### src/rtl/prog_counter_reg_if.sv
// Request/status bundle for the programmable up/down counter.
// The master side drives requests and operands; the slave side
// (the counter) returns the count and its status flags.
interface prog_counter_reg_if #(
    parameter int WIDTH = 6
);
    logic             en;
    logic             ld;
    logic             inc;
    logic             dec;
    logic             clr_flags;
    logic [WIDTH-1:0] in;
    logic [WIDTH-1:0] step;
    logic [WIDTH-1:0] out;
    logic             zero;
    logic             at_max;
    logic             ovf;
    logic             unf;
    logic             err;

    modport master (
        output en, ld, inc, dec, clr_flags, in, step,
        input  out, zero, at_max, ovf, unf, err
    );

    modport slave (
        input  en, ld, inc, dec, clr_flags, in, step,
        output out, zero, at_max, ovf, unf, err
    );
endinterface

### src/rtl/prog_counter_reg.sv
// Programmable up/down counter with range 0..MAX, wrap or saturate on
// overflow/underflow, one-cycle ovf/unf pulses and a sticky err flag.
module prog_counter_reg #(
    parameter int WIDTH = 6,
    parameter int MAX   = 63,
    parameter bit SAT   = 1'b0
) (
    input logic              clk,
    input logic              rst,
    prog_counter_reg_if.slave bus
);

    // Extended-width constants: one spare bit keeps out+s free of carry loss.
    localparam logic [WIDTH:0]   MAX_X = (WIDTH+1)'(MAX);
    localparam logic [WIDTH:0]   MOD_X = MAX_X + (WIDTH+1)'(1);
    localparam logic [WIDTH-1:0] MAX_W = WIDTH'(MAX);

    logic [WIDTH-1:0] cnt_q, cnt_d;
    logic             ovf_q, ovf_d;
    logic             unf_q, unf_d;
    logic             err_q, err_d;

    logic [WIDTH:0] in_x;
    logic [WIDTH:0] step_x;
    logic [WIDTH:0] s_x;
    logic [WIDTH:0] cnt_x;
    logic [WIDTH:0] sum_x;

    // Next count and flags: ld beats a lone inc/dec; inc together with dec holds.
    always_comb begin
        in_x   = {1'b0, bus.in};
        step_x = {1'b0, bus.step};
        cnt_x  = {1'b0, cnt_q};
        s_x    = (step_x > MAX_X) ? MAX_X : step_x;
        sum_x  = cnt_x + s_x;

        cnt_d = cnt_q;
        ovf_d = 1'b0;
        unf_d = 1'b0;

        if (bus.en) begin
            if (bus.ld) begin
                cnt_d = (in_x > MAX_X) ? MAX_W : bus.in;
            end else if (bus.inc && !bus.dec) begin
                if (sum_x > MAX_X) begin
                    ovf_d = 1'b1;
                    cnt_d = SAT ? MAX_W : WIDTH'(sum_x - MOD_X);
                end else begin
                    cnt_d = sum_x[WIDTH-1:0];
                end
            end else if (bus.dec && !bus.inc) begin
                if (cnt_x >= s_x) begin
                    cnt_d = WIDTH'(cnt_x - s_x);
                end else begin
                    unf_d = 1'b1;
                    cnt_d = SAT ? '0 : WIDTH'(cnt_x + MOD_X - s_x);
                end
            end
        end

        // A new event wins over a simultaneous clear; clear ignores en.
        if (ovf_d || unf_d) begin
            err_d = 1'b1;
        end else if (bus.clr_flags) begin
            err_d = 1'b0;
        end else begin
            err_d = err_q;
        end
    end

    // State registers, cleared asynchronously by rst.
    always_ff @(posedge clk or posedge rst) begin
        if (rst) begin
            cnt_q <= '0;
            ovf_q <= 1'b0;
            unf_q <= 1'b0;
            err_q <= 1'b0;
        end else begin
            cnt_q <= cnt_d;
            ovf_q <= ovf_d;
            unf_q <= unf_d;
            err_q <= err_d;
        end
    end

    assign bus.out    = cnt_q;
    assign bus.zero   = (cnt_q == '0);
    assign bus.at_max = (cnt_q == MAX_W);
    assign bus.ovf    = ovf_q;
    assign bus.unf    = unf_q;
    assign bus.err    = err_q;

endmodule

### src/flat_wrapper.sv
// flat-port wrapper written by rule: the top's interface ports become plain ports
module prog_counter_reg_flat 
#(
    parameter int WIDTH = 6,
    parameter int MAX   = 63,
    parameter bit SAT   = 1'b0
)
  (clk, rst, bus_en, bus_ld, bus_inc, bus_dec, bus_clr_flags, bus_in, bus_step, bus_out, bus_zero, bus_at_max, bus_ovf, bus_unf, bus_err);
  prog_counter_reg_if #(.WIDTH(WIDTH)) bus_i ();
  input logic clk;
  input logic rst;
  input wire logic [$bits(bus_i.en)-1:0] bus_en;
  input wire logic [$bits(bus_i.ld)-1:0] bus_ld;
  input wire logic [$bits(bus_i.inc)-1:0] bus_inc;
  input wire logic [$bits(bus_i.dec)-1:0] bus_dec;
  input wire logic [$bits(bus_i.clr_flags)-1:0] bus_clr_flags;
  input wire logic [$bits(bus_i.in)-1:0] bus_in;
  input wire logic [$bits(bus_i.step)-1:0] bus_step;
  output wire logic [$bits(bus_i.out)-1:0] bus_out;
  output wire logic [$bits(bus_i.zero)-1:0] bus_zero;
  output wire logic [$bits(bus_i.at_max)-1:0] bus_at_max;
  output wire logic [$bits(bus_i.ovf)-1:0] bus_ovf;
  output wire logic [$bits(bus_i.unf)-1:0] bus_unf;
  output wire logic [$bits(bus_i.err)-1:0] bus_err;
  assign bus_i.en = bus_en;
  assign bus_i.ld = bus_ld;
  assign bus_i.inc = bus_inc;
  assign bus_i.dec = bus_dec;
  assign bus_i.clr_flags = bus_clr_flags;
  assign bus_i.in = bus_in;
  assign bus_i.step = bus_step;
  assign bus_out = bus_i.out;
  assign bus_zero = bus_i.zero;
  assign bus_at_max = bus_i.at_max;
  assign bus_ovf = bus_i.ovf;
  assign bus_unf = bus_i.unf;
  assign bus_err = bus_i.err;
  prog_counter_reg #(.WIDTH(WIDTH), .MAX(MAX), .SAT(SAT)) u_core (.clk(clk), .rst(rst), .bus(bus_i));
endmodule
### config.mk
export PLATFORM = ihp-sg13g2
export DESIGN_NAME = prog_counter_reg_flat
export DESIGN_NICKNAME = d
export VERILOG_FILES = /design/src/rtl/prog_counter_reg_if.sv /design/src/rtl/prog_counter_reg.sv /design/src/flat_wrapper.sv
export SDC_FILE = /design/constraint.sdc
export NUM_CORES = 1
export LEC_CHECK = 0
export BUFFER_PORTS_ARGS = -buffer_cell sg13g2_buf_1
export CAP_MARGIN = 10
export CORE_AREA = 18 18 81 84
export DETAILED_ROUTE_END_ITERATION = 16
export DIE_AREA = 0 0 99 102
export SLEW_MARGIN = 20
export SYNTH_ARGS = -nofsm -noshare
export SYNTH_HDL_FRONTEND = slang
export SYNTH_SLANG_ARGS = --single-unit
### constraint.sdc
create_clock -name clk -period 2.2 [get_ports clk]
set_clock_uncertainty 0.2 [all_clocks]
set_input_delay 0.11 -clock clk [delete_from_list [all_inputs] [get_ports clk]]
set_output_delay 0.11 -clock clk [all_outputs]
set_load 0.02 [all_outputs]
Word level (Yosys, flattened, before mapping)
Index checks and enable logic that the tools add are counted.
{"block": "op_classes", "n_addsub": 5, "eq_ne": 1, "n_mux": 16, "n_reduce_logical": 9, "n_lt_le_gt_ge": 2}
{"cell": "two-way mux 6 bit", "n": 5}
{"cell": "subtractor 6 bit", "n": 2}
{"cell": "two-way mux 1 bit", "n": 11}
{"cell": "adder 6 x 6 -> 7 bit", "n": 1}
{"cell": "greater-than comparator 7 x 6 -> 1 bit (second input constant)", "n": 1}
{"cell": "adder 6 x 1 -> 6 bit (second input constant)", "n": 1}
{"cell": "equality test 6 bit (second input constant)", "n": 1}
{"cell": ">= comparator 6 bit", "n": 1}
{"cell": "zero test 6 bit", "n": 1}
{"cell": "subtractor 6 x 1 -> 6 bit (second input constant)", "n": 1}
{"cell": "nonzero test 3 bit", "n": 1}
{"cell": "logical AND 1 bit", "n": 2}
{"cell": "zero test 1 bit", "n": 2}
{"cell": "AND reduction 2 bit", "n": 1}
{"cell": "nonzero test 2 bit", "n": 1}
{"cell": "logical OR 1 bit", "n": 1}
{"block": "totals", "elab_cells": 37, "register_bits": 9, "inputBits": 19}

Depth between registers and ports, before layout
Gate-level depths: netlist (run 1).
{"block": "depth", "word_depth": 8, "ltp_mapped": 9, "depth_no_buf": 8}

Worst setup path after synthesis (run 1)
OpenSTA, ideal clock, no wires.
{"block": "synth_timing", "kind": "register to register", "startpoint": "register u_core.cnt_q[1] (netlist: u_core.bus.out[1])", "endpoint": "register u_core.cnt_q[5] (netlist: u_core.bus.out[5])", "n_path_buf": 0, "arrival_ps": 1245, "path_slack_ps": 623, "t_required_ps": 1868, "synth_period_minus_slack_ps": 1577, "stages_incl_launch_ff": 9, "path_cell_list": "dfrbpq_1 a22oi_1 or2_1 a221oi_1 o21ai_1 nand4_1 xnor2_1 or4_1 nand4_1"}
{"block": "synth_between", "elab_chain_len": 6, "elab_cells_between_ends": 12, "cone_classes": "add/sub: 5; order compare: 2; mux: 5"}
{"element": "from (decl)", "line_no": "prog_counter_reg.sv:18", "source": "logic [WIDTH-1:0] cnt_q, cnt_d;"}
{"element": "from (signal assigned)", "line_no": "prog_counter_reg.sv:79", "source": "cnt_q <= cnt_d;"}
{"element": "adder 6 x 1 -> 6 bit", "line_no": "prog_counter_reg.sv:56", "source": "cnt_d = SAT ? '0 : WIDTH'(cnt_x + MOD_X - s_x);"}
{"element": "subtractor 6 bit", "line_no": "prog_counter_reg.sv:56"}
{"element": "two-way mux 6 bit", "line_no": "prog_counter_reg.sv:52", "source": "if (cnt_x >= s_x) begin"}
{"element": "two-way mux 6 bit", "line_no": "prog_counter_reg.sv:51", "source": "end else if (bus.dec && !bus.inc) begin"}
{"element": "two-way mux 6 bit (*)", "line_no": "prog_counter_reg.sv:44", "source": "end else if (bus.inc && !bus.dec) begin"}
{"element": "two-way mux 6 bit (*)", "line_no": "prog_counter_reg.sv:42", "source": "if (bus.ld) begin"}
Mark *: on every way between the ends. The rest lies on a longest branch, timed or not. The select of a mux whose other input is x is not followed.
A chain may end at the register's enable or synchronous reset.

Worst setup path after layout (run 1)
Ends and elaborated chain as after synthesis.

==> metrics, run 1 <==
outcome finished clean; Final Hold Viols 0; clock latency on the worst-skew pair 160 ps; Max Root-Sink Buffers 2; total power slightly above 0.6 mW; drt via density 5.825; Die Y 102 µm; P_sw ~0.21 mW; Unique masters post-synth 31; cts bufs inserted 3; Setup TNS Final 0 ps; Initial Utilization 39.05%; VDD IR-drop max between 2000 and 3000 µV; routed wire length around 3400 µm; biggest area consumer among synthesized cells dfrbpq_1; Max stage delay cell, worst path a221oi_1; diode count 0; Clock Power Share 10.6%; top cell type's share of synthesized area 28.16%; postcts setup bufs 0; synth top area cells dfrbpq_1, o21ai_1, nor2_1; share of cells above drive strength 1 5.422%; first drt pass iteration count 4; Max Freq 0.5966 GHz; Avg Cell Area, Syn approximately 13 µm²; half-perimeter wire length after detailed placement 2804 µm; critical path cell sequence a22oi_1, or2_1, a221oi_1, o21ai_1, nand4_1, xnor2_1, or4_1, nand4_1; Final Max Slew Viols 0; first-pass GRT wire length 5731 µm; RePlAce Congestion 0.4922; relative slew slack 87.78%; post-cts resize count 0; Tapcell Cnt 0; Synth Flop Type dfrbpq_1; CTS tree done; RSZ-0062 raised after global routing no; number of fill cells about 280; Total Routing Usage GR 5.038%; max incr delay on CP between 200 and 300 ps; list of most frequent post-synthesis cells o21ai_1, nor2_1, dfrbpq_1, nand2_1; syn_nets 143; register area share after synthesis 28.16%; most frequent cell after synthesis o21ai_1; CP arrival around 1500 ps; PD cells 320.0 mW/mm²; htree depth 1; drt first-iter violations 48; crit-path max FO 8; register area 440.9 µm²; Core Box Area approximately 0.004 mm²; CP required 2030 ps; Multi-input gate area 970.7 µm²; post-route ant nets 0; worst slew pin tran between 300 and 400 ps; antenna violations before repair 0; WS Path Type reg2reg; Die ar. 0.01010 mm²; Port-buffer cells 29; largest net degree at the start of global routing 9; max_cap viols 0; Metal3 WL 1469 µm; max-fanout violation count 0; post-synthesis cell area around 0.0016 mm²; Worst-path clk slew 60 ps; CP most frequent cell nand4_1; period utilization 76.19%; Sw Share 35.29%; Metal4 wire length about 70 µm; clk sink count 9; detailed-route wire length per cell just over 20 µm; I/O pin count 30; Logic pwr share 40.2%; hold buffer count at CTS 7; Area Overhead vs Synth 20.97%; sequential power share 49.2%; Nets between 150 and 200; CTS root buffer buf_2; Hold Path Class in2reg; vias in the first global route 964; Die Wd 99 µm; startpoint types flop; endpoint class of the critical path flop; final count of negative-setup-slack endpoints 0; Min Clock Period, post-route 1676 ps; Lkg Pwr approximately 140 nW; Vias 967; Pint 0.3921 mW; Site Rows 17; total grt overflow 0; cells after synthesis between 100 and 150; FF+latch count, synth 9; Yosys Warn Count 1; WL Metal2 1845 µm; drc violations 0
==> routing by layer <==
metal	part of all wire [%]	vias to the layer above	GRT usage (%)
Metal1	-	527	-
Metal4	2.1	0	0
Metal3	43	23	7.618
Metal5	0	-	0
Metal2	54	417	13.07
==> cell type report <==
type                    instances  area share [%]
flip-flops and latches          9           23.28
inverters                      10           3.927
clock inverters                 1          0.2874
repair buffers                 43           19.83
clock buffers                   3           1.437
multi-input cells             100           51.25
==> sequential cells by signal, summed over array words and instances (netlist names) <==
signal / cells
u_core.bus.unf: 1
u_core.bus.ovf: 1
u_core.bus.err: 1
u_core.bus.out: 6
==> stage by stage <==
| stage | setup WS, ps | hold slack [ps] | instance area (µm²) | utilization [%] | cells |
|---|---|---|---|---|---|
| after global routing | 359.8 | 27.87 | 1894 | 47.24 | 166 |
| after detailed placement | 563.3 | 142.2 | 1747 | 43.57 | 155 |
| after CTS | 534.4 | 15.84 | 1894 | 47.24 | 166 |
| final | 523.8 | 22.11 | 1894 | 47.24 | 166 |
| after global placement | 618.5 | 124.2 | 1747 | 43.57 | 155 |
| after floorplan | 623.1 | 34.95 | 1566 | - | 124 |
==> power groups by stage <==
stage / sequential, mW / clock, mW / combinational (mW)
final: 0.298 / 0.0640 / 0.244
after global routing: 0.304 / 0.0746 / 0.276
after global placement: 0.300 / 0 / 0.232
after CTS: 0.299 / 0.0665 / 0.245
after detailed placement: 0.303 / 0 / 0.236
after floorplan: 0.314 / 0 / 0.176
==> critical path: cells and delay by family (launching register included) <==
kind	cells	cell delay, ps
compound gates	3	570
flops	1	260
xor+xnor	1	100
simple gates	4	400
==> placed cells by master (no fill, tap or decap) <==
cell and count:
and2_1 1, nor4_1 3, a21oi_1 7, nand2b_1 5
nand3_1 1, a221oi_1 3, or3_2 1, nand4_1 3
a21oi_2 1, buf_2 3, and3_1 2, xnor2_1 6
nand3b_1 2, or4_1 1, or2_1 1, inv_4 1
a21o_1 1, buf_1 36, inv_8 1, inv_2 1
nand2_1 8, or3_1 1, nor3_1 6, nor2b_1 5
dlygate4sd3_1 7, nor2_1 17, dfrbpq_1 9, inv_1 8
nand2_2 1, a22oi_1 5, o21ai_1 19
==> worst paths after layout <==
| kind | from | endpoint | slack, ps | cells past startpoint |
|---|---|---|---|---|
| worst max-delay path | u_core.bus.out[1] | u_core.bus.out[5] | 520 | 8 |
| worst min-delay path | bus_in[4] | u_core.bus.out[4] | 20 | 4 |
| worst max register to register | u_core.bus.out[1] | u_core.bus.out[5] | 520 | 8 |
| worst min register to register | u_core.bus.out[5] | u_core.bus.out[5] | 180 | 2 |
| max in group asynchronous | rst | u_core.bus.unf | 1170 | 4 |
| min in group asynchronous | rst | u_core.bus.out[1] | 360 | 3 |
==> cells by family after synthesis <==
logic type	share of synthesized area, %
flip-flops	28.16
buffers and inverters	9.851
AO/OA/AOI/OAI	23.05
AND/OR/NAND/NOR	33.38
XOR/XNOR	5.563
No activity file was read; power rests on OpenSTA's default activity.
==> run 2: changes to the inputs <==
--- a/config.mk
+++ b/config.mk
@@ -5,6 +5,7 @@
 export SDC_FILE = /design/constraint.sdc
 export NUM_CORES = 1
 export LEC_CHECK = 0
+export ABC_AREA = 1
 export BUFFER_PORTS_ARGS = -buffer_cell sg13g2_buf_1
 export CAP_MARGIN = 10
 export CORE_AREA = 18 18 81 84
==> constraint.sdc (replaced) <==
create_clock -name clk -period 1.7 [get_ports clk]
set_clock_uncertainty 0.2 [all_clocks]
set_input_delay 0.085 -clock clk [delete_from_list [all_inputs] [get_ports clk]]
set_output_delay 0.085 -clock clk [all_outputs]
set_load 0.02 [all_outputs]
==> run 2 against run 1 <==
Net effect: sequential share of layout area is 1.2 points higher; global-route usage fell by 0.29 points; fmax rose by 6.8%; die area is the same; critical path type unchanged; largest power group unchanged.
==> metrics, run 2 <==
Crit. Startpoint u_core.bus.out[0]; Final Max Slew Viols 0; RSZ-0062 raised after global routing no; Area Overhead vs Synth 30.38%; Tapcell Cnt 0; simple-gate area share of the yosys netlist 39.24%; FF+latch count, synth 9; Site Rows 17; CTS root buffer buf_2; endpoint class of the critical path flop; most frequent cells in the layout buf_1, inv_1, nand2_1; crit path capture u_core.bus.ovf; first drt pass iteration count 4; register area 444.5 µm²; post-layout util 45.25%; first-pass GRT wire length about 5400 µm; reg-to-reg slack, setup 130 ps; CP arrival 1410 ps; Max stage delay cell, worst path dlygate4sd3_1; WP depth 9; DP Area 0.001600 mm²; list of most frequent post-synthesis cells nand2_1, inv_1, o21ai_1, nor2_1; post-route ant nets 0; Die Wd 99 µm; CTS tree done; critical path cell sequence nand2_1, a21oi_1, nand2_1, nand3_1, nand3_1, nand2_1, nor2_1, nor3_2, dlygate4sd3_1; drc violations 0; largest family of logic cells by synthesized area simple AND/OR/NAND/NOR gates; clk sink count 9; compound-cell area share of the yosys netlist between 10% and 20%; xor/xnor share of the synthesized area under 10%; total grt overflow 0; max reg flops 6; max_cap viols 0; period utilization around 92%; Core Box Area 0.004010 mm²; RR Endpoint u_core.bus.ovf; Total Routing Usage GR 4.746%; CP most frequent cell nand2_1; placed instance count 150; syn_nets 139; Metal4 usage less than 1%; top cell type's share of synthesized area 31.68%; WP buf/inv 1; R2R Path Start u_core.bus.out[0]; htree depth 1; Hold Path Class in2reg; Avg Cell Area, Syn 11.60 µm²; PD cells 373.3 mW/mm²; crit-path max FO 6; mux share of post-synthesis cell area 0%; antenna violations before repair 0; post-synthesis cell area 0.001392 mm²; Setup TNS Final 0 ps; share of cells above drive strength 1 about 9.7%; Top Family by Delay on Critical Path simple AND/OR/NAND/NOR gates; CP required 1540 ps; Unique masters post-synth 19; cells after synthesis 120; max-fanout violation count 0; WS Path Type reg2reg; Worst-path clk slew about 70 ps; Setup Slack @ Placement 259.6 ps; synth top area cells dfrbpq_1, nand2_1, o21ai_1; half-perimeter wire length after detailed placement 2643 µm; GR Layer Usage Metal3 6.503%; worst slew pin tran between 150 and 200 ps; relative slew slack 92.25%; Most Used Layer, Global Route Metal2; drt via density 5.430; routed wire length 3337 µm; design area 0.001814 mm²; Yosys Warn Count 1; detailed-route wire length per cell 20.22 µm; drt first-iter violations 106; most common cell after layout, fill and taps aside buf_1; Min Clock Period, post-route 1569 ps; Setup WS post-layout 130.6 ps; Layout Cells excl Fill 165; max incr delay on CP around 410 ps; total power ~0.68 mW; Synth Flop Type dfrbpq_1; largest net degree at the start of global routing 9; biggest area consumer among synthesized cells dfrbpq_1; Die Y 102 µm; Nets 185; outcome finished clean; I/O pin count 30; most frequent cell after synthesis nand2_1; Initial Utilization 34.71%; RePlAce Congestion 0.4764; Port-buffer cells 29; R2R cell count 9; VDD IR-drop max 2548 µV; register area share after synthesis 31.68%; startpoint types flop; Max Freq between 0.6 and 0.7 GHz; number of fill cells between 200 and 300; cts bufs inserted 3; Lkg Pwr 145.1 nW; diode count 0; Die ar. 0.01010 mm²; Vias 896; final count of negative-setup-slack endpoints 0; Multi-input gate area 831.0 µm²; clock latency on the worst-skew pair 160 ps; vias in the first global route roughly 930; Final Hold Viols 0; worst hold slack 8.821 ps; Metal2 usage 12.83%; Max Root-Sink Buffers 2
## run 2: changes by cell type after synthesis, sizes merged, moves of 4 or more
cell | previous run | this run
nand2 | 9 | 29
inv | 10 | 19
nand3 | 1 | 9
o21ai | 19 | 12
nor2 | 17 | 11
a22oi | 5 | 0
xnor2 | 6 | 1
nor2b | 5 | 1
## run 2: where the power goes
group | internal [mW] | total [mW] | switching [mW]
clock | 0.0370 | 0.0872 | 0.0501
combinational | 0.0946 | 0.239 | 0.144
sequential | 0.327 | 0.352 | 0.0247
## run 2: per-layer routing
metal / vias up / wire length, µm
Metal1: 483 / -
Metal2: 392 / 1878
Metal3: 21 / 1278
Metal4: 0 / 180
Metal5: - / 0
## run 2: worst min-delay path by stage
| stage | cells past startpoint | start | slack, ps | endpoint |
|---|---|---|---|---|
| floorplan | 1 | bus_clr_flags | -30 | u_core.bus.err |
| global placement | 2 | bus_clr_flags | 40 | u_core.bus.err |
| detailed placement | 2 | bus_clr_flags | 40 | u_core.bus.err |
| CTS | 4 | bus_in[3] | 8 | u_core.bus.out[3] |
| global route | 4 | bus_in[3] | 30 | u_core.bus.out[3] |
| finish | 4 | bus_in[3] | 9 | u_core.bus.out[3] |
## run 2: cell families after synthesis
family | Yosys count
buffers and inverters | 21
AND/OR/NAND/NOR | 63
flip-flops | 9
XOR/XNOR | 4
AO/OA/AOI/OAI | 23
## run 2: cell type report
| cell class | instances | area share (%) |
|---|---|---|
| Timing Repair Buffer | 43 | 22.20 |
| Multi-Input combinational cell | 90 | 45.80 |
| Sequential cell | 9 | 24.50 |
| Inverter | 19 | 5.700 |
| Clock inverter | 1 | 0.3000 |
| Clock buffer | 3 | 1.500 |
## run 2: repair_timing
action / CTS / global route
hold buffers: 10 / 0
hold endpoints to repair: 10 / 0
gates resized for setup: 0 / 3
setup buffers: 0 / 1
setup endpoints to repair: 0 / 2
## run 2: worst min-delay path, stage by stage
cell and delay (ps):
buf_1 50, o21ai_1 90, a21o_1 80, o21ai_1 40
==> run 3: changes to the inputs <==
--- a/config.mk
+++ b/config.mk
@@ -11,6 +11,7 @@
 export CORE_AREA = 18 18 81 84
 export DETAILED_ROUTE_END_ITERATION = 16
 export DIE_AREA = 0 0 99 102
+export MAX_ROUTING_LAYER = Metal4
 export SLEW_MARGIN = 20
 export SYNTH_ARGS = -nofsm -noshare
 export SYNTH_HDL_FRONTEND = slang
==> run 3 against run 2 <==
Net effect: largest cell class unchanged; combinational power hardly changed; core utilization is the same; flip-flop and latch count unchanged.
==> metrics, run 3 (synthesis gave the netlist of run 2 again) <==
Pint 0.4583 mW; reg-to-reg slack, setup 130 ps; post-route ant nets 0; half-perimeter wire length after detailed placement 2643 µm; Hold Path Origin bus_in[3]; Sw Share 32.40%; Hold Path Class in2reg; CTS tree done; R2R Path Start u_core.bus.out[0]; Site Rows 17; drt first-iter violations 103; RePlAce Congestion 0.5943; WP buf/inv 1; most frequent cells in the layout buf_1, inv_1, nand2_1; vias in the first global route roughly 940; Setup TNS Final 0 ps; clock latency on the worst-skew pair 160 ps; period utilization between 90% and 100%; Logic pwr share 35.3%; Die ar. 0.01010 mm²; max-fanout violation count 0; design area 0.001814 mm²; drt via density 5.461; max reg flops 6; Total Routing Usage GR 6.566%; Worst-path clk slew roughly 70 ps; Core Box Area 0.004010 mm²; Die Wd 99 µm; WS Path Type reg2reg; Max Freq around 0.64 GHz; largest net degree at the start of global routing 9; clk sink count 9; CP most frequent cell nand2_1; Metal3 WL roughly 1300 µm; DR top layer Metal4; Initial Utilization 34.71%; worst hold slack 10.12 ps; Max Root-Sink Buffers 2; CP arrival 1410 ps; WL Metal2 1875 µm; Die Y just over 100 µm; RR Endpoint u_core.bus.ovf; first drt pass iteration count 4; max incr delay on CP between 400 and 500 ps; total grt overflow 0; Min Clock Period, post-route 1571 ps; Max stage delay cell, worst path dlygate4sd3_1; RSZ-0062 raised after global routing no; startpoint types flop; relative slew slack 92.26%; Area Overhead vs Synth 30.38%; Top Family by Delay on Critical Path simple AND/OR/NAND/NOR gates; Port-buffer cells 29; final count of negative-setup-slack endpoints 0; worst slew pin tran 194.2 ps; first-pass GRT wire length 5436 µm; routed wire length 3343 µm; most common cell after layout, fill and taps aside buf_1; Tapcell Cnt 0; CP required 1540 ps; share of cells above drive strength 1 under 10%; endpoint class of the critical path flop; cts bufs inserted 3; htree depth 1; outcome finished clean; worst hold endpoint u_core.bus.out[3]; total power 0.6782 mW; CTS root buffer buf_2; VDD IR-drop max 2558 µV; P_sw approximately 0.22 mW; detailed-route wire length per cell 20.26 µm; PD cells 373.8 mW/mm²; Lkg Pwr 145.1 nW; R2R cell count 9; I/O pin count 30; sequential power share around half; max_cap viols 0; Clock Power Share 12.9%; drc violations 0; critical path cell sequence nand2_1, a21oi_1, nand2_1, nand3_1, nand3_1, nand2_1, nor2_1, nor3_2, dlygate4sd3_1; Nets 185; Metal4 wire length 179 µm; crit-path max FO 6; Vias 901; antenna violations before repair 0; hold path cells 4; Final Hold Viols 0; Final Max Slew Viols 0; DP Area 0.001600 mm²; diode count 0
## run 3: cell counts in the layout (fill, tap and decap cells not counted)
No cell type changed its count.
## run 3: worst register-to-register path: stages, from the launching register on
cell and delay, ps:
dfrbpq_2 230, nand2_1 70, a21oi_1 110, nand2_1 90, nand3_1 60, nand3_1 70, nand2_1 60, nor2_1 50
nor3_2 90, dlygate4sd3_1 410
## run 3: metal layers
layer | GRT usage (%) | vias up
Metal1 | - | 482
Metal2 | 12.88 | 397
Metal3 | 6.503 | 22
Metal4 | 0.3291 | 0
Metal5 | - | -
## run 3: layout make-up
cell class                      count  area [µm²]
Sequential cell                     9       444.5
Fill cell                         258        2195
Clock inverter                      1       5.443
Inverter                           19       103.4
Multi-Input combinational cell     90       831.0
Timing Repair Buffer               43       402.8
Clock buffer                        3       27.22
## run 3: metrics by stage
step | std cells | utilization [%] | setup WS (ps)
global placement | 150 | 39.91 | 317.8
detailed placement | 150 | 39.91 | 259.6
finish | 165 | 45.25 | 128.6
CTS | 164 | 44.80 | 92.95
global route | 165 | 45.25 | 0.06983
floorplan | 120 | - | 388.8
## run 3: how the worst max path moves through the flow
stage / start / depth (start not counted) / endpoint / slack (ps)
3_3_place_gp: bus_dec / 10 / u_core.bus.out[3] / 320
3_5_place_dp: bus_dec / 10 / u_core.bus.out[1] / 260
6_report: u_core.bus.out[0] / 9 / u_core.bus.ovf / 130
2_1_floorplan: u_core.bus.out[1] / 14 / u_core.bus.out[5] / 390
4_1_cts: u_core.bus.out[1] / 11 / u_core.bus.unf / 90
5_1_grt: u_core.bus.out[0] / 9 / u_core.bus.ovf / 0.07
## run 3: what timing repair did
action / in CTS / in global routing
gates resized for setup: 0 / 3
hold buffers: 10 / 0
endpoints found under the setup margin: 0 / 2
setup buffers: 0 / 1
endpoints found under the hold margin: 10 / 0
## run 3: power groups by stage
stage / sequential [mW] / clock (mW) / combinational, mW
after floorplan: 0.367 / 0 / 0.144
after global placement: 0.352 / 0 / 0.219
after detailed placement: 0.354 / 0 / 0.222
after CTS: 0.349 / 0.0905 / 0.236
after global routing: 0.355 / 0.0968 / 0.269
final: 0.351 / 0.0877 / 0.239
